This run uses the IHP SG13G2 PDK with a modified .lib file. The gates' delay, capacitance and power values were changed, so the results differ from those of the original IHP SG13G2. The other PDK files (.lef, .gds, wire RC) are unchanged.

--- src/rtl/lagarto_vfpu_xcpt_acc.sv ---
// lagarto_vfpu_xcpt_acc
// Multi-lane IEEE-754 exception-flag evaluator and sticky accumulator for the
// Lagarto vector FPU. Each beat carries LANES post-rounding results. They are
// classified into {NV,DZ,OF,UF,NX} per lane (stage S1), then OR-merged into a
// sticky word per vector instruction (stage S2). One fflags word per instruction
// is offered to the CSR/commit logic.
//
// Optional feature: define LAGARTO_VFPU_XCPT_LANE_FLAGS_EN to build the
// per-lane flag register behind lane_flags_o. Otherwise lane_flags_o is tied to 0.
//
// Handshakes: a transfer happens on a rising edge where both valid and ready
// are 1. Beat side: valid_i/ready_o, where ready_o depends only on state.
// Flags side: flags_valid_o/flags_ready_i, where flags_valid_o holds with stable
// data until it is taken. flush_i cancels any transfer in the same cycle.

module lagarto_vfpu_xcpt_acc #(
  parameter int LANES = 4,
  parameter int EXP_W = 12,
  parameter int MAN_W = 55,
  parameter int CNT_W = 8
) (
  input  logic                     clk_i,
  input  logic                     rstn_i,
  input  logic                     flush_i,
  input  logic                     valid_i,
  output logic                     ready_o,
  input  logic                     last_i,
  input  logic [LANES-1:0]         mask_i,
  input  logic [LANES*EXP_W-1:0]   exponent_i,
  input  logic [LANES*MAN_W-1:0]   mantissa_i,
  input  logic [LANES-1:0]         overflow_round_i,
  input  logic [LANES-1:0]         invalid_operation_i,
  input  logic [LANES-1:0]         div_zero_i,
  output logic                     flags_valid_o,
  input  logic                     flags_ready_i,
  output logic [4:0]               fflags_o,
  output logic                     all_zero_o,
  output logic [CNT_W-1:0]         beat_count_o,
  output logic [LANES*5-1:0]       lane_flags_o,
  output logic [1:0]               dbg_state_o
);

  typedef enum logic [1:0] {
    ST_IDLE  = 2'd0,
    ST_ACCUM = 2'd1,
    ST_DRAIN = 2'd2,
    ST_DONE  = 2'd3
  } state_t;

  state_t state_q, state_d;

  logic [LANES*5-1:0] beat_flags;
  logic [LANES-1:0]   lane_zero;
  logic               beat_zero;
  logic               accept;

  logic               s1_valid_q;
  logic [LANES*5-1:0] s1_flags_q;
  logic               s1_zero_q;
  logic [4:0]         s1_or;

  logic [4:0]         sticky_q;
  logic               all_zero_q;
  logic [CNT_W-1:0]   beat_cnt_q;
  logic               handshake;

  // Per-lane classification of the incoming beat; masked lanes are silent and count as zero.
  for (genvar g = 0; g < LANES; g++) begin : g_lane
    logic [EXP_W-1:0] e;
    logic [MAN_W-1:0] m;
    logic             of_f;
    logic             nx_f;
    logic             uf_f;
    logic             zero_f;

    assign e      = exponent_i[g*EXP_W +: EXP_W];
    assign m      = mantissa_i[g*MAN_W +: MAN_W];
    // The exponent MSB flags an out-of-range result; an all-ones biased field is Inf.
    assign of_f   = ((&e[EXP_W-2:0]) | e[EXP_W-1]) & ~invalid_operation_i[g];
    // Rounding overflow only counts as inexact when it did not become a true overflow.
    assign nx_f   = (|m[1:0]) | (overflow_round_i[g] & ~of_f);
    assign uf_f   = (e == '0) & (m != '0);
    assign zero_f = (e == '0) & (m[MAN_W-1:2] == '0);

    assign beat_flags[g*5 +: 5] = mask_i[g] ?
        {invalid_operation_i[g], div_zero_i[g], of_f, uf_f, nx_f} : 5'b00000;
    assign lane_zero[g] = ~mask_i[g] | zero_f;
  end

  assign beat_zero = &lane_zero;
  assign ready_o   = (state_q == ST_IDLE) | (state_q == ST_ACCUM);
  assign accept    = valid_i & ready_o & ~flush_i;
  assign handshake = (state_q == ST_DONE) & flags_ready_i;

  // OR-reduce the registered lane flags into one beat-level flag word.
  always_comb begin
    s1_or = 5'b00000;
    for (int l = 0; l < LANES; l++) begin
      s1_or = s1_or | s1_flags_q[l*5 +: 5];
    end
  end

  // Instruction FSM state register.
  always_ff @(posedge clk_i) begin
    if (!rstn_i) begin
      state_q <= ST_IDLE;
    end else begin
      state_q <= state_d;
    end
  end

  // Next-state logic; DRAIN means the last beat of the instruction sits in S1.
  always_comb begin
    state_d = state_q;
    unique case (state_q)
      ST_IDLE, ST_ACCUM: begin
        if (accept) begin
          state_d = last_i ? ST_DRAIN : ST_ACCUM;
        end
      end
      ST_DRAIN: state_d = ST_DONE;
      ST_DONE: begin
        if (flags_ready_i) begin
          state_d = ST_IDLE;
        end
      end
      default: state_d = ST_IDLE;
    endcase
    if (flush_i) begin
      state_d = ST_IDLE;
    end
  end

  // Stage 1: capture the classified flags and zero status of each accepted beat.
  always_ff @(posedge clk_i) begin
    if (!rstn_i || flush_i) begin
      s1_valid_q <= 1'b0;
      s1_flags_q <= '0;
      s1_zero_q  <= 1'b1;
    end else begin
      s1_valid_q <= accept;
      if (accept) begin
        s1_flags_q <= beat_flags;
        s1_zero_q  <= beat_zero;
      end
    end
  end

  // Stage 2: sticky accumulation, cleared when the consumer takes the word.
  always_ff @(posedge clk_i) begin
    if (!rstn_i || flush_i || handshake) begin
      sticky_q   <= 5'b00000;
      all_zero_q <= 1'b1;
      beat_cnt_q <= '0;
    end else if (s1_valid_q) begin
      sticky_q   <= sticky_q | s1_or;
      all_zero_q <= all_zero_q & s1_zero_q;
      if (beat_cnt_q != {CNT_W{1'b1}}) begin
        beat_cnt_q <= beat_cnt_q + 1'b1;
      end
    end
  end

`ifdef LAGARTO_VFPU_XCPT_LANE_FLAGS_EN
  logic [LANES*5-1:0] lane_flags_q;

  // Keep a copy of the most recent beat's per-lane flags for debug/trace.
  always_ff @(posedge clk_i) begin
    if (!rstn_i || flush_i) begin
      lane_flags_q <= '0;
    end else if (s1_valid_q) begin
      lane_flags_q <= s1_flags_q;
    end
  end

  assign lane_flags_o = lane_flags_q;
`else
  assign lane_flags_o = '0;
`endif

  assign flags_valid_o = (state_q == ST_DONE);
  assign fflags_o      = sticky_q;
  assign all_zero_o    = all_zero_q;
  assign beat_count_o  = beat_cnt_q;
  assign dbg_state_o   = state_q;

endmodule

--- config.mk ---
export PLATFORM = ihp-sg13g2
export DESIGN_NAME = lagarto_vfpu_xcpt_acc
export DESIGN_NICKNAME = d
export VERILOG_FILES = /design/src/rtl/lagarto_vfpu_xcpt_acc.sv
export SDC_FILE = /design/constraint.sdc
export NUM_CORES = 1
export LEC_CHECK = 0
export BUFFER_PORTS_ARGS = -buffer_cell sg13g2_buf_2
export CAP_MARGIN = 20
export CORE_ASPECT_RATIO = 0.75
export CORE_MARGIN = 35
export CORE_UTILIZATION = 37
export CTS_CLUSTER_DIAMETER = 60
export DETAILED_ROUTE_END_ITERATION = 6
export LIB_FILES = /design/modified/sg13g2_stdcell_typ_1p20V_25C.lib
export PLACE_DENSITY = 0.89
export SLEW_MARGIN = 20
export SYNTH_ARGS = -nofsm -noshare
export SYNTH_HDL_FRONTEND = slang
export SYNTH_SLANG_ARGS = --single-unit
--- constraint.sdc ---
create_clock -name clk_i -period 1.8 [get_ports clk_i]
set_clock_uncertainty 0.05 [all_clocks]
set_input_delay 0.09 -clock clk_i [delete_from_list [all_inputs] [get_ports clk_i]]
set_output_delay 0.09 -clock clk_i [all_outputs]
set_load 0.02 [all_outputs]
--- ihp-sg13g2_excerpts/config.mk ---
# From ihp-sg13g2/config.mk (excerpt)
# The design's config.mk overrides what is set with ?=.
export DONT_USE_CELLS += \
sg13g2_lgcp_1 \
sg13g2_sighold \
sg13g2_slgcp_1 \
sg13g2_dfrbp_2
export MIN_ROUTING_LAYER    ?= Metal2
export MAX_ROUTING_LAYER    ?= Metal5
--- ihp-sg13g2_excerpts/tech.lef ---
# From ihp-sg13g2/lef/sg13g2_tech.lef (excerpt)
LAYER Metal1
  TYPE ROUTING ;
  DIRECTION HORIZONTAL ;
  PITCH 0.42 ;
  WIDTH 0.16 ;
END Metal1
LAYER Metal2
  TYPE ROUTING ;
  DIRECTION VERTICAL ;
  PITCH 0.48 ;
  WIDTH 0.20 ;
END Metal2
LAYER Metal3
  TYPE ROUTING ;
  DIRECTION HORIZONTAL ;
  PITCH 0.42 ;
  WIDTH 0.20 ;
END Metal3
LAYER Metal4
  TYPE ROUTING ;
  DIRECTION VERTICAL ;
  PITCH 0.48 ;
  WIDTH 0.20 ;
END Metal4
LAYER Metal5
  TYPE ROUTING ;
  DIRECTION HORIZONTAL ;
  PITCH 0.42 ;
  WIDTH 0.20 ;
END Metal5
# From ihp-sg13g2/lef/sg13g2_stdcell.lef (excerpt)
SITE CoreSite
  CLASS CORE ;
  SIZE 0.48 BY 3.78 ;
END CoreSite
--- ihp-sg13g2_excerpts/setRC.tcl ---
# From ihp-sg13g2/setRC.tcl (excerpt)
# kohm/um and pF/um, for estimates until the routed wires are extracted.
set_layer_rc -layer Metal2 -resistance 2.53519E-03 -capacitance 1.69121E-04
set_layer_rc -layer Metal3 -resistance 1.54329E-03 -capacitance 1.82832E-04
set_layer_rc -layer Metal4 -resistance 6.31424E-04 -capacitance 1.66454E-04
set_layer_rc -layer Metal5 -resistance 6.84051E-04 -capacitance 8.57431E-05
set_wire_rc -signal -resistance 2.07259E-03 -capacitance 1.73072E-04
set_wire_rc -clock -resistance 2.48603E-03 -capacitance 1.44812E-04
--- ihp-sg13g2_excerpts/modified/cells.lib ---
/* modified .lib: these are not the original PDK's values */
/* An excerpt, not the whole library; the values are the modified ones that the flow read. Cells:
   for some kinds of gate, the type with the most instances after synthesis of the first run. It
   also covers part of the worst setup path after synthesis of the first run. Delay tables are given
   for some arcs of that path, cut to the rows and columns near its slews and loads. The other
   tables are samples, cut to their first index points. Other cells, attributes and tables are
   omitted. */
/* /design/modified/sg13g2_stdcell_typ_1p20V_25C.lib (modified) */
library (sg13g2_stdcell_typ_1p20V_25C) {
  delay_model : table_lookup;
  capacitive_load_unit (1,pf);
  leakage_power_unit : "1pW";
  time_unit : "1ns";
  voltage_unit : "1V";
  input_threshold_pct_fall : 50;
  input_threshold_pct_rise : 50;
  nom_voltage : 1.2;
  output_threshold_pct_fall : 50;
  output_threshold_pct_rise : 50;
  slew_lower_threshold_pct_fall : 20;
  slew_lower_threshold_pct_rise : 20;
  slew_upper_threshold_pct_fall : 80;
  slew_upper_threshold_pct_rise : 80;
  power_lut_template (POWER_7x7ds1) {
    variable_1 : input_transition_time;
    variable_2 : total_output_net_capacitance;
  }
  lu_table_template (TIMING_DELAY_7x7ds1) {
    variable_1 : input_net_transition;
    variable_2 : total_output_net_capacitance;
  }
  power_lut_template (passive_POWER_7x1ds1) {
    variable_1 : input_transition_time;
  }
  cell (sg13g2_a21oi_1) {
    area : 9.072;
    cell_leakage_power : 51.5147;
    pin (Y) {
      direction : "output";
      function : "!((A1*A2)+B1)";
      timing () {
        related_pin : "A1";
        timing_sense : negative_unate;
        timing_type : combinational;
        cell_rise (TIMING_DELAY_7x7ds1) {
          index_1 ("0.0186, 0.0966");
          index_2 ("0.001, 0.0234");
          values ( \
            "0.0905367, 0.344897", \
            "0.14021, 0.407543" \
          );
        }
      }
    }
    pin (A1) {
      direction : "input";
      capacitance : 0.00253169;
    }
    pin (A2) {
      direction : "input";
      capacitance : 0.00256157;
    }
    pin (B1) {
      direction : "input";
      capacitance : 0.00241776;
    }
  }
  cell (sg13g2_and3_1) {
    area : 12.7008;
    cell_leakage_power : 68.9311;
    pin (X) {
      direction : "output";
      function : "(A*B*C)";
      timing () {
        related_pin : "A";
        timing_sense : positive_unate;
        timing_type : combinational;
        cell_rise (TIMING_DELAY_7x7ds1) {
          index_1 ("0.0966, 0.174, 0.3294");
          index_2 ("0.001, 0.0234");
          values ( \
            "0.200805, 0.3264", \
            "0.239001, 0.367128", \
            "0.294449, 0.426398" \
          );
        }
      }
    }
    pin (A) {
      direction : "input";
      capacitance : 0.00230751;
    }
    pin (B) {
      direction : "input";
      capacitance : 0.00228811;
    }
    pin (C) {
      direction : "input";
      capacitance : 0.00229546;
    }
  }
  cell (sg13g2_buf_1) {
    area : 7.2576;
    cell_leakage_power : 54.0553;
    pin (X) {
      direction : "output";
      function : "A";
      timing () {
        related_pin : "A";
        timing_sense : positive_unate;
        timing_type : combinational;
        cell_rise (TIMING_DELAY_7x7ds1) {
          index_1 ("0.0186, 0.0966, 0.174");
          index_2 ("0.001, 0.0234, 0.039");
          values ( \
            "0.0680902, 0.157982, 0.217681", \
            "0.113675, 0.204442, 0.264239", \
            "0.14219, 0.233967, 0.29365" \
          );
        }
      }
    }
    pin (A) {
      direction : "input";
      capacitance : 0.00228602;
    }
  }
  cell (sg13g2_dfrbpq_1) {
    area : 48.9888;
    cell_leakage_power : 336.941;
    pin (Q) {
      direction : "output";
      function : "IQ";
      timing () {
        related_pin : "CLK";
        timing_sense : non_unate;
        timing_type : rising_edge;
        cell_fall (TIMING_DELAY_7x7ds1) {
          index_1 ("0.0186, 0.0966, 0.174");
          index_2 ("0.0234, 0.039, 0.0648");
          values ( \
            "0.225847, 0.263229, 0.324928", \
            "0.266601, 0.304131, 0.365797", \
            "0.293876, 0.331365, 0.393011" \
          );
        }
      }
    }
    pin (CLK) {
      direction : "input";
      capacitance : 0.00185569;
      internal_power () {
        rise_power (passive_POWER_7x1ds1) {
          index_1 ("0.0186, 0.0966");
          values ( \
            "0.0133666, 0.0128992" \
          );
        }
      }
    }
    pin (D) {
      direction : "input";
      capacitance : 0.000951145;
    }
    pin (RESET_B) {
      direction : "input";
      capacitance : 0.00340806;
    }
    ff (IQ,IQN) {
      clear : "RESET_B'";
      clocked_on : "CLK";
      next_state : "D";
    }
  }
  cell (sg13g2_inv_1) {
    area : 5.4432;
    cell_leakage_power : 45.3623;
    pin (Y) {
      direction : "output";
      function : "!(A)";
      timing () {
        related_pin : "A";
        timing_sense : negative_unate;
        timing_type : combinational;
        cell_rise (TIMING_DELAY_7x7ds1) {
          index_1 ("0.0186, 0.0966, 0.174");
          index_2 ("0.001, 0.0234, 0.039");
          values ( \
            "0.0296132, 0.122252, 0.184517", \
            "0.0573601, 0.183426, 0.248172", \
            "0.0712214, 0.231883, 0.304181" \
          );
        }
      }
    }
    pin (A) {
      direction : "input";
      capacitance : 0.00235131;
    }
  }
  cell (sg13g2_mux2_1) {
    area : 18.144;
    cell_leakage_power : 120.706;
    pin (X) {
      direction : "output";
      function : "(!S*A0)+(S*A1)";
      timing () {
        related_pin : "A0";
        timing_sense : positive_unate;
        timing_type : combinational;
        cell_rise (TIMING_DELAY_7x7ds1) {
          index_1 ("0.0186, 0.0966");
          index_2 ("0.001, 0.0234, 0.039");
          values ( \
            "0.145416, 0.275401, 0.357105", \
            "0.210783, 0.34138, 0.423261" \
          );
        }
      }
    }
    pin (A0) {
      direction : "input";
      capacitance : 0.00211322;
    }
    pin (A1) {
      direction : "input";
      capacitance : 0.0021923;
    }
    pin (S) {
      direction : "input";
      capacitance : 0.00383824;
    }
  }
  cell (sg13g2_nand2_1) {
    area : 7.2576;
    cell_leakage_power : 60.9342;
    pin (Y) {
      direction : "output";
      function : "!(A*B)";
      timing () {
        related_pin : "B";
        timing_sense : negative_unate;
        timing_type : combinational;
        cell_fall (TIMING_DELAY_7x7ds1) {
          index_1 ("0.174, 0.3294");
          index_2 ("0.001, 0.0234");
          values ( \
            "0.112436, 0.298466", \
            "0.140346, 0.376331" \
          );
        }
      }
      internal_power () {
        related_pin : "B";
        rise_power (POWER_7x7ds1) {
          index_1 ("0.0186, 0.0966");
          index_2 ("0.001, 0.0234, 0.039");
          values ( \
            "0.00180306, 0.00193944, 0.00191662", \
            "0.00166205, 0.00181361, 0.00181841" \
          );
        }
      }
    }
    pin (A) {
      direction : "input";
      capacitance : 0.00274163;
    }
    pin (B) {
      direction : "input";
      capacitance : 0.00282921;
    }
  }
  cell (sg13g2_nor2b_1) {
    area : 9.072;
    pin (Y) {
      direction : "output";
      function : "!(A+!B_N)";
      timing () {
        related_pin : "B_N";
        timing_sense : positive_unate;
        timing_type : combinational;
        cell_rise (TIMING_DELAY_7x7ds1) {
          index_1 ("0.0966, 0.174");
          index_2 ("0.001, 0.0234");
          values ( \
            "0.146546, 0.329409", \
            "0.176515, 0.359629" \
          );
        }
      }
    }
    pin (A) {
      direction : "input";
      capacitance : 0.0019295;
    }
    pin (B_N) {
      direction : "input";
      capacitance : 0.00149551;
    }
  }
  cell (sg13g2_nor4_1) {
    area : 10.8864;
    cell_leakage_power : 49.8809;
    pin (Y) {
      direction : "output";
      function : "!(A+B+C+D)";
      internal_power () {
        related_pin : "D";
        rise_power (POWER_7x7ds1) {
          index_1 ("0.0186, 0.0966");
          index_2 ("0.001, 0.0234, 0.039");
          values ( \
            "0.0049165, 0.00533519, 0.00531922", \
            "0.00468593, 0.00501971, 0.00506155" \
          );
        }
      }
    }
    pin (A) {
      direction : "input";
      capacitance : 0.00197125;
    }
    pin (B) {
      direction : "input";
      capacitance : 0.00198198;
    }
    pin (C) {
      direction : "input";
      capacitance : 0.00196174;
    }
    pin (D) {
      direction : "input";
      capacitance : 0.00186951;
    }
  }
  cell (sg13g2_o21ai_1) {
    area : 9.072;
    cell_leakage_power : 63.32;
    pin (Y) {
      direction : "output";
      function : "!((A1+A2)*B1)";
      timing () {
        related_pin : "A1";
        timing_sense : negative_unate;
        timing_type : combinational;
        cell_rise (TIMING_DELAY_7x7ds1) {
          index_1 ("0.0186, 0.0966");
          index_2 ("0.001, 0.0234");
          values ( \
            "0.12633, 0.422655", \
            "0.180208, 0.4839" \
          );
        }
      }
    }
    pin (A1) {
      direction : "input";
      capacitance : 0.0028321;
    }
    pin (A2) {
      direction : "input";
      capacitance : 0.0028061;
    }
    pin (B1) {
      direction : "input";
      capacitance : 0.00269609;
    }
  }
  cell (sg13g2_or4_1) {
    area : 14.5152;
    cell_leakage_power : 100.528;
    pin (X) {
      direction : "output";
      function : "(A+B+C+D)";
      timing () {
        related_pin : "A";
        timing_sense : positive_unate;
        timing_type : combinational;
        cell_rise (TIMING_DELAY_7x7ds1) {
          index_1 ("0.0186, 0.0966");
          index_2 ("0.001, 0.0234");
          values ( \
            "0.128345, 0.260663", \
            "0.210197, 0.342224" \
          );
        }
      }
    }
    pin (A) {
      direction : "input";
      capacitance : 0.0024067;
    }
    pin (B) {
      direction : "input";
      capacitance : 0.00232235;
    }
    pin (C) {
      direction : "input";
      capacitance : 0.00229188;
    }
    pin (D) {
      direction : "input";
      capacitance : 0.00221553;
    }
  }
  cell (sg13g2_tiehi) {
    area : 7.2576;
    cell_leakage_power : 27.8717;
    pin (L_HI) {
      direction : "output";
      function : "1";
    }
  }
  cell (sg13g2_xnor2_1) {
    area : 14.5152;
    cell_leakage_power : 107.122;
    pin (Y) {
      direction : "output";
      function : "!(A^B)";
      timing () {
        related_pin : "A";
        timing_sense : non_unate;
        timing_type : combinational;
        cell_rise (TIMING_DELAY_7x7ds1) {
          index_1 ("0.0186, 0.0966");
          index_2 ("0.001, 0.0234");
          values ( \
            "0.0712589, 0.244204", \
            "0.107339, 0.286344" \
          );
        }
      }
    }
    pin (A) {
      direction : "input";
      capacitance : 0.00444121;
    }
    pin (B) {
      direction : "input";
      capacitance : 0.00401976;
    }
  }
}
Results with the modified .lib:
### Yosys cells after proc, flatten, opt, wreduce, memory -nomap -nowiden

Cells that the tools add are included.

* bitwise gates (word level): 51
* equal/unequal tests: 6
* muxes and demuxes: 8
* $add $sub $neg: 1
* reduce and logical (&&, ||, !) cells: 29

Operators by type and width (number)
* nonzero test 55 bit: 4
* zero test 53 bit: 4
* zero test 12 bit: 4
* AND reduction 11 bit: 4
* AND 1 bit: 20
* 2-to-1 mux 5 bit: 4
* bitwise OR 5 bit: 4
* inverter 1 bit: 14
* bitwise OR 1 bit: 13
* OR reduction 2 bit: 6
* adder 8 x 1 -> 8 bit (second input constant): 1
* inequality test 8 bit (second input constant): 1
* 2-to-1 mux 2 bit: 3
* one-hot mux 2 bit (3 select lines): 1
* == test 2 bit (second input constant): 2
* AND reduction 2 bit: 2
* AND reduction 4 bit: 1
* == test 2 x 1 -> 1 bit (second input constant): 1
* zero test 2 bit: 1
* logical OR 1 bit: 2
* inequality test 2 x 1 -> 1 bit (second input constant): 1
* inequality test 2 bit (second input constant): 1
* zero test 1 bit: 1

* register bits: 38
* bits of input ports: 290
* output and inout bits: 38

### Longest topological paths before layout

Gate-level depths: netlist of the first run.

* word-level depth: 7
* gate-level depth with buffers: 8

### Worst setup path after synthesis of the first run

OpenSTA, ideal clock, no wires.

* path kind: register to register
* start: register state_q[1] (netlist: dbg_state_o[1])
* end: register s1_flags_q[0]
* stages on the path, launching flop included: 8
* clock period less this slack: 1.724 ns
* buffers on the path: 2
* library setup time: 0.139 ns
* required time: 1.611 ns
* arrival time: 1.534 ns
* setup slack: 0.076 ns
* path through: dfrbpq_1 inv_1 and3_1 buf_1 buf_1 nand2_1 o21ai_1 nor2b_1

* longest elaborated chain between the ends: 4

RTL lines
* from (decl): line 50 `state_t state_q, state_d;`
* from (signal assigned): line 108 `state_q <= state_d;`
* == test 2 x 1 -> 1 bit or zero test 2 bit (tied branches): line 91 `assign ready_o = (state_q == ST_IDLE) | (state_q == ST_ACCUM);`
* bitwise OR 1 bit (*): line 91
* net ready_o: line 26 `output logic ready_o,`
* AND 1 bit (*) (2 in a row): line 92 `assign accept = valid_i & ready_o & ~flush_i;`
* to (signal assigned): line 143 `s1_flags_q <= beat_flags;`
* to (decl): line 58 `logic [LANES*5-1:0] s1_flags_q;`

Mark *: on every way through the listed nets, which the timed path passes. The rest lies on a longest branch.
A chain may end at the register's enable or synchronous reset.

### Worst setup path in the final report of the first run

* start: input port mantissa_i[175]
* end: register s1_zero_q

* longest elaborated chain between the ends: 4

RTL lines
* from (decl): line 30 `input logic [LANES*MAN_W-1:0] mantissa_i,`
* zero test 53 bit: line 83 `assign zero_f = (e == '0) & (m[MAN_W-1:2] == '0);`
* AND 1 bit: line 83
* bitwise OR 1 bit: line 87 `assign lane_zero[g] = ~mask_i[g] | zero_f;`
* AND reduction 4 bit: line 90 `assign beat_zero = &lane_zero;`
* to (signal assigned): line 144 `s1_zero_q <= beat_zero;`
* to (decl): line 59 `logic s1_zero_q;`

Every way passes these cells.

### The excerpt's cells in the synthesized netlist of the first run

Cells by type
* nor4_1: number 53, area 577.0 um^2
* dfrbpq_1: number 38, area 1861.6 um^2
* nand2_1: number 30, area 217.7 um^2
* buf_1: number 28, area 203.2 um^2
* a21oi_1: number 24, area 217.7 um^2
* inv_1: number 11, area 59.9 um^2
* o21ai_1: number 10, area 90.7 um^2
* nor2b_1: number 7, area 63.5 um^2
* or4_1: number 5, area 72.6 um^2
* xnor2_1: number 4, area 58.1 um^2
* and3_1: number 4, area 50.8 um^2
* mux2_1: number 1, area 18.1 um^2
* tiehi: number 1, area 7.3 um^2
* other types (13): number 120, area 1242.7 um^2
* all cells: number 336, area 4740.8 um^2

### Worst setup path after synthesis of the first run, arc by arc

OpenSTA, ideal clock, no wires.

* path kind: register to register
* launch clock arrival: 0.0000 ns

Arcs
* dfrbpq_1: timing arc CLK->Q, edge in and out rise->fall, input transition 0.0000 ns, load capacitance 0.0300 pF, arc delay 0.2319 ns
* inv_1: timing arc A->Y, edge in and out fall->rise, input transition 0.1062 ns, load capacitance 0.0251 pF, arc delay 0.1965 ns
* and3_1: timing arc A->X, edge in and out rise->rise, input transition 0.1708 ns, load capacitance 0.0023 pF, arc delay 0.2449 ns
* buf_1: timing arc A->X, edge in and out rise->rise, input transition 0.0558 ns, load capacitance 0.0164 pF, arc delay 0.1521 ns
* buf_1: timing arc A->X, edge in and out rise->rise, input transition 0.1051 ns, load capacitance 0.0292 pF, arc delay 0.2298 ns
* nand2_1: timing arc B->Y, edge in and out rise->fall, input transition 0.1744 ns, load capacitance 0.0046 pF, arc delay 0.1427 ns
* o21ai_1: timing arc A1->Y, edge in and out fall->rise, input transition 0.0867 ns, load capacitance 0.0015 pF, arc delay 0.1803 ns
* nor2b_1: timing arc B_N->Y, edge in and out rise->rise, input transition 0.1227 ns, load capacitance 0.0009 pF, arc delay 0.1562 ns

* arrival time: 1.5345 ns
* required time: 1.6107 ns
* setup slack: 0.0762 ns

Results with the modified .lib:
==> results of run 1 <==
-- power breakdown --
group	internal (mW)	switching, mW
Sequential	1.38	0.00422
Combinational	0.203	0.130
Clock	0.198	0.159
Total	1.78	0.293
-- registers in the layout, indices dropped and copies added (netlist names) --
register,flops
s1_zero_q,1
s1_flags_q,20
s1_valid_q,1
beat_count_o,8
all_zero_o,1
fflags_o,5
dbg_state_o,2
-- metrics by stage --
stage	hold slack, ns	instance area, um^2	TNS, ns
floorplan	0.174	5150	0
global placement	0.293	7830	-0.528
detailed placement	0.292	7830	-0.506
CTS	0.00497	8040	-0.0698
global route	0.0133	8050	-0.234
finish	0.0157	8050	-0.0929
-- layout make-up --
type                       instances  share of cell area [%]
timing repair buffer             324                    36.5
multi-input combinational        257                    32.6
sequential                        38                    23.1
tie                               58                    5.23
clock buffer                      11                    1.80
inverter                          11                   0.743
-- worst register-to-register path, delay by kind of cell, from the launching register on --
kind                   cells  stage delay [ns]
buffers and inverters      2             0.35
AO/OA/AOI/OAI              1             0.24
flip-flops                 1             0.23
AND/OR/NAND/NOR            3             0.61
-- how the worst min path moves through the flow --
| stage | startpoint | endpoint | slack, ns | depth (start not counted) |
|---|---|---|---|---|
| CTS | div_zero_i[1] | s1_flags_q[8]$_SDFFE_PP0P_ | 0.005 | 3 |
| global route | div_zero_i[1] | s1_flags_q[8]$_SDFFE_PP0P_ | 0.01 | 3 |
| floorplan | rstn_i | s1_valid_q$_SDFF_PP0_ | 0.17 | 1 |
| global placement | fflags_o[4]$_SDFFE_PP0P_ | fflags_o[4]$_SDFFE_PP0P_ | 0.29 | 2 |
| finish | div_zero_i[1] | s1_flags_q[8]$_SDFFE_PP0P_ | 0.02 | 3 |
| detailed placement | fflags_o[4]$_SDFFE_PP0P_ | fflags_o[4]$_SDFFE_PP0P_ | 0.29 | 2 |
-- cells by family after synthesis --
group / Yosys count
XOR/XNOR: 6
AO/OA/AOI/OAI: 41
multiplexers: 1
buffers and inverters: 39
AND/OR/NAND/NOR: 209
other: 2
flip-flops: 38
-- layout by cell type (no fill, tap or decap) --
cell type and count:
tielo 20, a22oi_1 5, nand2b_1 5, or4_1 5
dlygate4sd3_1 2, nor4_1 51, buf_4 9, inv_1 11
buf_2 307, nand2_1 30, o21ai_1 10, nand3_1 18
dfrbpq_1 38, tiehi 38, buf_8 1, and2_1 3
a221oi_1 1, nor2b_1 7, or2_1 5, a21oi_1 24
nand4_1 21, xnor2_1 4, xor2_1 2, nor4_2 14
and3_1 4, buf_1 16, nor3_1 11, mux2_1 1
nor2_1 35, a21o_1 1
-- repair_timing --
item,in CTS,in global routing
endpoints found under the hold margin,2,0
gates resized for setup,2,2
setup endpoints to repair,1,2
pin swaps,4,5
setup buffers,1,0
hold buffers,2,0
-- metal layers --
layer / track usage [%] / wire (um) / up-vias
Metal1: - / - / 1942
Metal2: 25.5 / 13900 / 1750
Metal3: 18.0 / 12600 / 185
Metal4: 0 / 1170 / 2
Metal5: 0 / 1 / -
==> flow_metrics.py, run 1 <==
metrics = {
    "status": {
        "status": "finished, violations left",
        "violations": "negative setup slack",
    },
    "route": {
        "dr.pass1.iters": 4,
        "drc": 0,
        "vias": 3879,
        "drt_iter0_markers": 405,
        "wl_per_cell_um": 39.7,
        "viasPerCell": 5.55,
        "postRouteAntennaNets": 0,
        "drt_wl_total_um": 27800,
    },
    "power_and_ir_drop": {
        "irDropWorstVdd_mv": 3.56,
        "leakagePower_nw": 157,
        "power_per_cell_area_nw_per_um2": 258,
        "power_mw": 2.07,
    },
    "synthesis": {
        "synth_mux_area_share_pct": 0.383,
        "synth_top_flop_cell": "dfrbpq_1",
        "synth_compound_area_share_pct": 8.22,
        "yosys.area_share.simple_pct": 44.4,
        "synth.top_cell.area_share_pct": 39.3,
        "synth_area_um2": 4740,
        "synth.most_common_cell": "nor4_1",
        "ys_seq_area_share_pct": 39.3,
        "synth_comb_area_leader": "simple AND/OR/NAND/NOR gates",
        "synth_xor_xnor_area_share_pct": 1.84,
        "syn_inst": 336,
        "synth.yosys.warnings": 1,
        "yosys-top-cells-area": "dfrbpq_1 39%, nor4_1 12%, nor4_2 5.5%, nor2_1 5.4%, nand4_1 4.8%",
        "synth_largest_area_cell": "dfrbpq_1",
        "synth.distinct_cells": 26,
        "syn_avg_cell_area_um2": 14.1,
        "synth-seq-cells": 38,
        "synth_common_cells": "53 x nor4_1, 38 x dfrbpq_1, 35 x nor2_1",
    },
    "grt": {
        "grt_max_degree": 9,
        "grt-ovfl-total": 0,
        "antenna_found_initial": 0,
        "grt_pass1_vias": 4069,
        "grt_pass1_wl_um": 36700,
        "grt_util_all_layers_pct": 10.7,
    },
    "critical_path": {
        "critPathMaxStageDelay_ns": 0.47,
        "crit_required_ns": 1.94,
        "critPathCapture": "s1_zero_q$_SDFFE_PP1P_",
        "crit_buf_inv": 1,
        "crit_start": "mantissa_i[175]",
        "r2r-end": "s1_flags_q[5]$_SDFFE_PP0P_",
        "start_kind": "input pin",
        "path_max_fanout": 2,
        "critPathSlowestCell": "a221oi_1",
        "path_delay_family": "simple AND/OR/NAND/NOR gates",
        "cp-end-kind": "register",
        "r2r_setup_slack_ns": 0.17,
        "r2r_cells": 6,
        "worstSetupPathType": "input pin to register",
        "path_cells": "buf_2, nor4_2, nand4_1, nor4_2, nand4_1, a221oi_1, a21o_1",
        "cp_num_cells": 7,
        "worstReg2RegStart": "dbg_state_o[1]$_SDFFE_PP0P_",
        "crit_arrival_ns": 2.03,
    },
    "cts": {
        "root_buffer": "buf_4",
        "htreeDepth": 3,
        "clk-insertion-delay-late_ns": 0.32,
        "cts_sinks": 38,
        "numCtsBuffers": 9,
        "clk_pin_slew_worst_paths_ns": 0.05,
        "cts_tree": "done",
        "clockBufferDepth": 2,
    },
    "die": {
        "dieArea_um2": 33700,
        "die_w_um": 201,
        "rows": 25,
        "die-height_um": 168,
        "taps": 0,
        "fp.coreArea_um2": 12300,
        "start_util_pct": 38.4,
        "boundaryPins": 328,
    },
    "sta": {
        "fin_ws_ns": -0.0929,
        "maxSlewViolCount": 0,
        "drv_fanout": 0,
        "final-setup-viol-count": 1,
        "worst_pin_slew_ns": 0.344,
        "rsz0062_at_grt": "true",
        "slew_headroom_pct": 86.3,
        "hold_viol_final": 0,
        "finalCriticalPeriod_ns": 1.89,
        "fmax_ghz": 0.528,
        "period_share_pct": 105,
    },
    "hold_path": {
        "hold_class": "input pin to register",
    },
    "place": {
        "dp_cells": 685,
        "portBuffers": 307,
        "dp_slack_ns": -0.481,
        "hpwlAfterDp_um": 25700,
        "place_congestion": 0.714,
    },
    "flow_run": {
        "drv_cap": 0,
    },
    "cells_and_area": {
        "register_area_um2": 1860,
        "drive_gt1_share_pct": 47.4,
        "multi_input_area_um2": 2620,
        "final_nets": 989,
        "area_growth_pct": 69.9,
        "final.fill_count": 663,
        "fin_util_pct": 65.3,
        "finalNonFillerCells": 699,
        "num_antenna_cells": 0,
    },
}
Power figures use the tool's default switching activity.
==> inputs of run 2 (changes only) <==
SKIP_CTS_REPAIR_TIMING = 1   (was unset)
Results with the modified .lib:
==> run 2 against run 1 <==
  * The flow still finishes with violations (negative setup slack)
  * Count of clock-buffer cells in the layout is the same
  * Largest power group unchanged
  * Critical path depth is the same
  * Power grew 0.23%
  * Final cell count shrank 0.14%
==> flow_metrics.py, run 2 (same netlist as run 1, synthesis figures left out) <==
metrics = {
    "flow_run": {
        "drv_cap": 0,
    },
    "critical_path": {
        "crit_required_ns": 1.94,
        "r2r_cells": 6,
        "path_cells": "buf_8, nor4_2, nand4_1, nor4_2, nand4_1, a221oi_1, a21o_1",
        "r2r_setup_slack_ns": 0.16,
        "crit_start": "mantissa_i[198]",
        "critPathMaxStageDelay_ns": 0.48,
        "path_max_fanout": 2,
        "crit_arrival_ns": 2.08,
        "start_kind": "input pin",
        "r2r-end": "s1_flags_q[5]$_SDFFE_PP0P_",
        "critPathSlowestCell": "a221oi_1",
        "cp-end-kind": "register",
        "worstSetupPathType": "input pin to register",
        "worstReg2RegStart": "dbg_state_o[1]$_SDFFE_PP0P_",
    },
    "cells_and_area": {
        "area_growth_pct": 70.8,
        "final_cell_mix": "305 x buf_2, 51 x nor4_1, 38 x dfrbpq_1, 38 x tiehi, 35 x nor2_1",
        "final_nets": 988,
        "final_common_cell": "buf_2",
        "top_register": "s1_flags_q",
        "largest_register_ffs": 20,
        "num_antenna_cells": 0,
        "drive_gt1_share_pct": 47.4,
    },
    "route": {
        "wl_per_cell_um": 39.8,
        "metal2Wirelength_um": 14200,
        "drt_wl_total_um": 27800,
        "drt_iter0_markers": 373,
        "metal3_length_um": 12700,
        "viasPerCell": 5.57,
        "vias": 3885,
        "dr.pass1.iters": 4,
        "dr_wl_metal4_um": 930,
        "drc": 0,
        "postRouteAntennaNets": 0,
    },
    "power_and_ir_drop": {
        "power_frac_seq_pct": 66.6,
        "power_per_cell_area_nw_per_um2": 257,
        "swShare_pct": 14.1,
        "irDropWorstVdd_mv": 3.56,
        "power_mw": 2.08,
        "pwr-share-comb_pct": 16.3,
        "p_clk_share_pct": 17.1,
        "p_int_mw": 1.79,
        "power_switching_uw": 293,
        "leakagePower_nw": 156,
    },
    "sta": {
        "fin_ws_ns": -0.143,
        "rsz0062_at_grt": "true",
        "slew_headroom_pct": 86.3,
        "worst_pin_slew_ns": 0.344,
        "hold_ws_ns": 0.0170,
        "drv_fanout": 0,
        "hold_viol_final": 0,
        "period_share_pct": 108,
        "final-setup-viol-count": 1,
        "fmax_ghz": 0.515,
        "maxSlewViolCount": 0,
        "finalCriticalPeriod_ns": 1.94,
    },
    "die": {
        "dieArea_um2": 33700,
        "rows": 25,
        "die_w_um": 201,
        "taps": 0,
        "start_util_pct": 38.4,
        "boundaryPins": 328,
        "fp.coreArea_um2": 12300,
        "die-height_um": 168,
    },
    "place": {
        "hpwlAfterDp_um": 25700,
        "portBuffers": 307,
        "place_congestion": 0.714,
    },
    "cts": {
        "htreeDepth": 3,
        "numCtsBuffers": 9,
        "cts_tree": "done",
        "cts_sinks": 38,
        "root_buffer": "buf_4",
        "clk_pin_slew_worst_paths_ns": 0.05,
        "clockBufferDepth": 2,
        "clk-insertion-delay-late_ns": 0.32,
    },
    "grt": {
        "grt_pass1_vias": 4061,
        "grt_pass1_wl_um": 36500,
        "grt_max_degree": 9,
        "grt_util_all_layers_pct": 10.7,
        "antenna_found_initial": 0,
        "grt-ovfl-total": 0,
    },
    "hold_path": {
        "holdPathStages": 3,
        "hold_class": "input pin to register",
        "hold_path_end": "s1_flags_q[8]$_SDFFE_PP0P_",
        "hp-start": "div_zero_i[1]",
    },
    "status": {
        "status": "finished, violations left",
        "violations": "negative setup slack",
    },
}
==> run 2: worst max-delay path, delay by kind of cell <==
kind                   cells  cell delay (ns)
and+or+nand+nor            4             1.08
buffers and inverters      1             0.08
AOI/OAI and AO/OA          2             0.84
==> run 2: power by group through the flow <==
| stage | clock, mW | combinational, mW | sequential, mW |
|---|---|---|---|
| finish | 0.355 | 0.339 | 1.39 |
| detailed placement | 0 | 0.315 | 1.41 |
| floorplan | 0 | 0.0883 | 1.41 |
| global route | 0.396 | 0.363 | 1.38 |
| CTS | 0.365 | 0.315 | 1.39 |
| global placement | 0 | 0.302 | 1.41 |
==> run 2: per-stage QoR <==
| step | setup TNS [ns] | setup WS [ns] | util, % | cells | cell area, um^2 |
|---|---|---|---|---|---|
| 6_report | -0.143 | -0.143 | 65.6 | 698 | 8100 |
| 5_1_grt | -0.226 | -0.226 | 65.6 | 698 | 8100 |
| 4_1_cts | -0.144 | -0.144 | 64.6 | 696 | 7980 |
| 3_5_place_dp | -0.506 | -0.481 | 63.5 | 685 | 7830 |
| 3_3_place_gp | -0.528 | -0.528 | 63.5 | 685 | 7830 |
| 2_1_floorplan | 0 | 0.0762 | - | 392 | 5150 |
==> run 2: final cells by class <==
class                           instances  area [um^2]
Clock buffer                           11          145
Multi-Input combinational cell        257         2620
Timing Repair Buffer                  323         2990
Sequential cell                        38         1860
Tie cell                               58          421
Inverter                               11         59.9
Fill cell                             661         4240
==> run 2: worst max path at each step <==
stage	to	slack, ns	cells after the start
after CTS	s1_zero_q$_SDFFE_PP1P_	-0.14	7
after global placement	s1_zero_q$_SDFFE_PP1P_	-0.53	7
after global routing	s1_zero_q$_SDFFE_PP1P_	-0.23	7
after detailed placement	s1_zero_q$_SDFFE_PP1P_	-0.48	7
final	s1_zero_q$_SDFFE_PP1P_	-0.14	7
after floorplan	s1_flags_q[0]$_SDFFE_PP0P_	0.08	7
==> run 2: per-layer routing <==
metal	track usage [%]	up-vias	share of wire, %
Metal5	0	-	0.025
Metal4	0	4	3.3
Metal3	18.0	180	46
Metal2	25.3	1759	51
Metal1	-	1942	-
==> inputs of run 3 (changes only) <==
CORE_UTILIZATION = 34   (was 37)
PLACE_DENSITY = 0.86   (was 0.89)
SETUP_SLACK_MARGIN = 0.3   (was unset)
clock period = 1.55 ns   (was 1.8 ns; I/O delays follow)
Results with the modified .lib:
==> run 3 against run 2 <==
  * The run still ends with negative setup slack unresolved
  * First-iteration DRC count is 17% lower
  * Combinational power is 33% higher
  * Critical path type unchanged
  * Largest cell class unchanged
  * Clock power is 32% higher
  * Sequential power is 16% higher
  * Highest routed layer is now Metal4
==> flow_metrics.py, run 3 (same netlist as run 1, synthesis figures left out) <==
metrics = {
    "cts": {
        "cts_tree": "done",
        "clk-insertion-delay-late_ns": 0.32,
        "cts_sinks": 38,
        "clockBufferDepth": 2,
        "numCtsBuffers": 9,
        "clk_pin_slew_worst_paths_ns": 0.06,
        "htreeDepth": 3,
        "root_buffer": "buf_4",
    },
    "die": {
        "rows": 26,
        "dieArea_um2": 35500,
        "start_util_pct": 35.5,
        "die-height_um": 172,
        "boundaryPins": 328,
        "taps": 0,
        "die_w_um": 206,
        "fp.coreArea_um2": 13400,
    },
    "sta": {
        "worst_pin_slew_ns": 0.320,
        "slew_headroom_pct": 87.2,
        "drv_fanout": 0,
        "period_share_pct": 110,
        "finalCriticalPeriod_ns": 1.71,
        "fmax_ghz": 0.585,
        "maxSlewViolCount": 0,
        "final-setup-viol-count": 1,
        "rsz0062_at_grt": "true",
        "fin_ws_ns": -0.160,
        "hold_ws_ns": 0.0200,
        "hold_viol_final": 0,
        "setup_tns_ns": -0.160,
    },
    "grt": {
        "grt_util_all_layers_pct": 9.55,
        "grt-ovfl-total": 0,
        "antenna_found_initial": 0,
        "grt_pass1_vias": 3888,
        "grt_max_degree": 9,
        "grt_pass1_wl_um": 34800,
    },
    "cells_and_area": {
        "top_register": "s1_flags_q",
        "final_nets": 1023,
        "largest_register_ffs": 20,
        "finalNonFillerCells": 737,
        "fin_util_pct": 66.7,
        "final.fill_count": 632,
        "final_cell_mix": "310 x buf_2, 43 x buf_1, 38 x tiehi",
        "num_antenna_cells": 0,
        "register_area_um2": 1870,
        "drive_gt1_share_pct": 55.2,
        "multi_input_area_um2": 3020,
        "area_growth_pct": 87.8,
        "final_common_cell": "buf_2",
    },
    "power_and_ir_drop": {
        "leakagePower_nw": 173,
        "irDropWorstVdd_mv": 6.08,
        "power_mw": 2.53,
        "power_per_cell_area_nw_per_um2": 284,
    },
    "route": {
        "vias": 4183,
        "drt_iter0_markers": 310,
        "drc": 0,
        "viasPerCell": 5.68,
        "dr.pass1.iters": 4,
        "wl_per_cell_um": 39.3,
        "drt_wl_total_um": 28900,
        "postRouteAntennaNets": 0,
    },
    "critical_path": {
        "path_max_fanout": 2,
        "crit_arrival_ns": 1.85,
        "crit_required_ns": 1.69,
        "start_kind": "input pin",
        "cp-end-kind": "register",
        "r2r-end": "beat_count_o[2]$_SDFFE_PP0P_",
        "r2r_setup_slack_ns": 0.09,
        "worstReg2RegStart": "beat_count_o[3]$_SDFFE_PP0P_",
        "worstSetupPathType": "input pin to register",
        "r2r_cells": 7,
    },
    "hold_path": {
        "hp-start": "last_i",
        "hold_class": "input pin to register",
        "hold_path_end": "dbg_state_o[1]$_SDFFE_PP0P_",
        "holdPathStages": 3,
    },
    "place": {
        "place_congestion": 0.653,
        "portBuffers": 307,
        "hpwlAfterDp_um": 24700,
        "dp_cells": 701,
    },
    "status": {
        "violations": "negative setup slack",
        "status": "finished, violations left",
    },
    "flow_run": {
        "drv_cap": 0,
    },
}
-- run 3: cell count changes in the layout (fill, tap and decap cells not counted), moves of 8 or more --
cell | before | now
a21oi_1 | 24 | 13
nand2_2 | 0 | 8
nor2_1 | 35 | 20
a21oi_2 | 0 | 11
nor4_2 | 14 | 35
nand2_1 | 30 | 22
nor4_1 | 51 | 30
nor2_2 | 0 | 15
buf_1 | 15 | 43
-- run 3: power by group --
group	switching [mW]	internal, mW	total (mW)
Clock	0.208	0.259	0.468
Sequential	0.00565	1.60	1.61
Combinational	0.180	0.270	0.450
Total	0.394	2.13	2.53
-- run 3: worst max-delay path by stage --
stage	from	endpoint	slack [ns]	depth (start not counted)
after floorplan	mantissa_i[205]	s1_zero_q$_SDFFE_PP1P_	-0.08	6
after global placement	mantissa_i[205]	s1_zero_q$_SDFFE_PP1P_	-0.44	7
after detailed placement	mantissa_i[205]	s1_zero_q$_SDFFE_PP1P_	-0.51	7
after CTS	mantissa_i[205]	s1_zero_q$_SDFFE_PP1P_	-0.19	7
after global routing	mantissa_i[102]	s1_zero_q$_SDFFE_PP1P_	-0.25	7
final	mantissa_i[198]	s1_zero_q$_SDFFE_PP1P_	-0.16	7
-- run 3: through the flow --
| step | setup WS, ns | area (um^2) |
|---|---|---|
| 2_1_floorplan | -0.0792 | 5320 |
| 3_3_place_gp | -0.441 | 8120 |
| 3_5_place_dp | -0.514 | 8120 |
| 4_1_cts | -0.187 | 8300 |
| 5_1_grt | -0.250 | 8900 |
| 6_report | -0.160 | 8900 |
-- run 3: area by class of cell --
cell class	count	area share, %
multi-input cells	257	34.0
flip-flops and latches	38	21.0
tie cells	58	4.73
clock buffers	15	1.96
inverters	11	0.734
repair buffers	358	37.6
-- run 3: per-layer routing --
metal   vias up  part of all wire (%)  track usage [%]  wire length [um]
Metal5        -                     0                0                 0
Metal4        0                   3.9           0.0250              1140
Metal3      211                    43             15.1             12400
Metal2     1951                    53             24.1             15300
Metal1     2021                     -                -                 -
-- run 3: worst max-delay path, stage by stage --
cell and delay (ns):
buf_2 0.08, nor4_2 0.27, nand4_1 0.22, nor4_2 0.24, nand4_1 0.23, a221oi_1 0.41
a21o_1 0.33
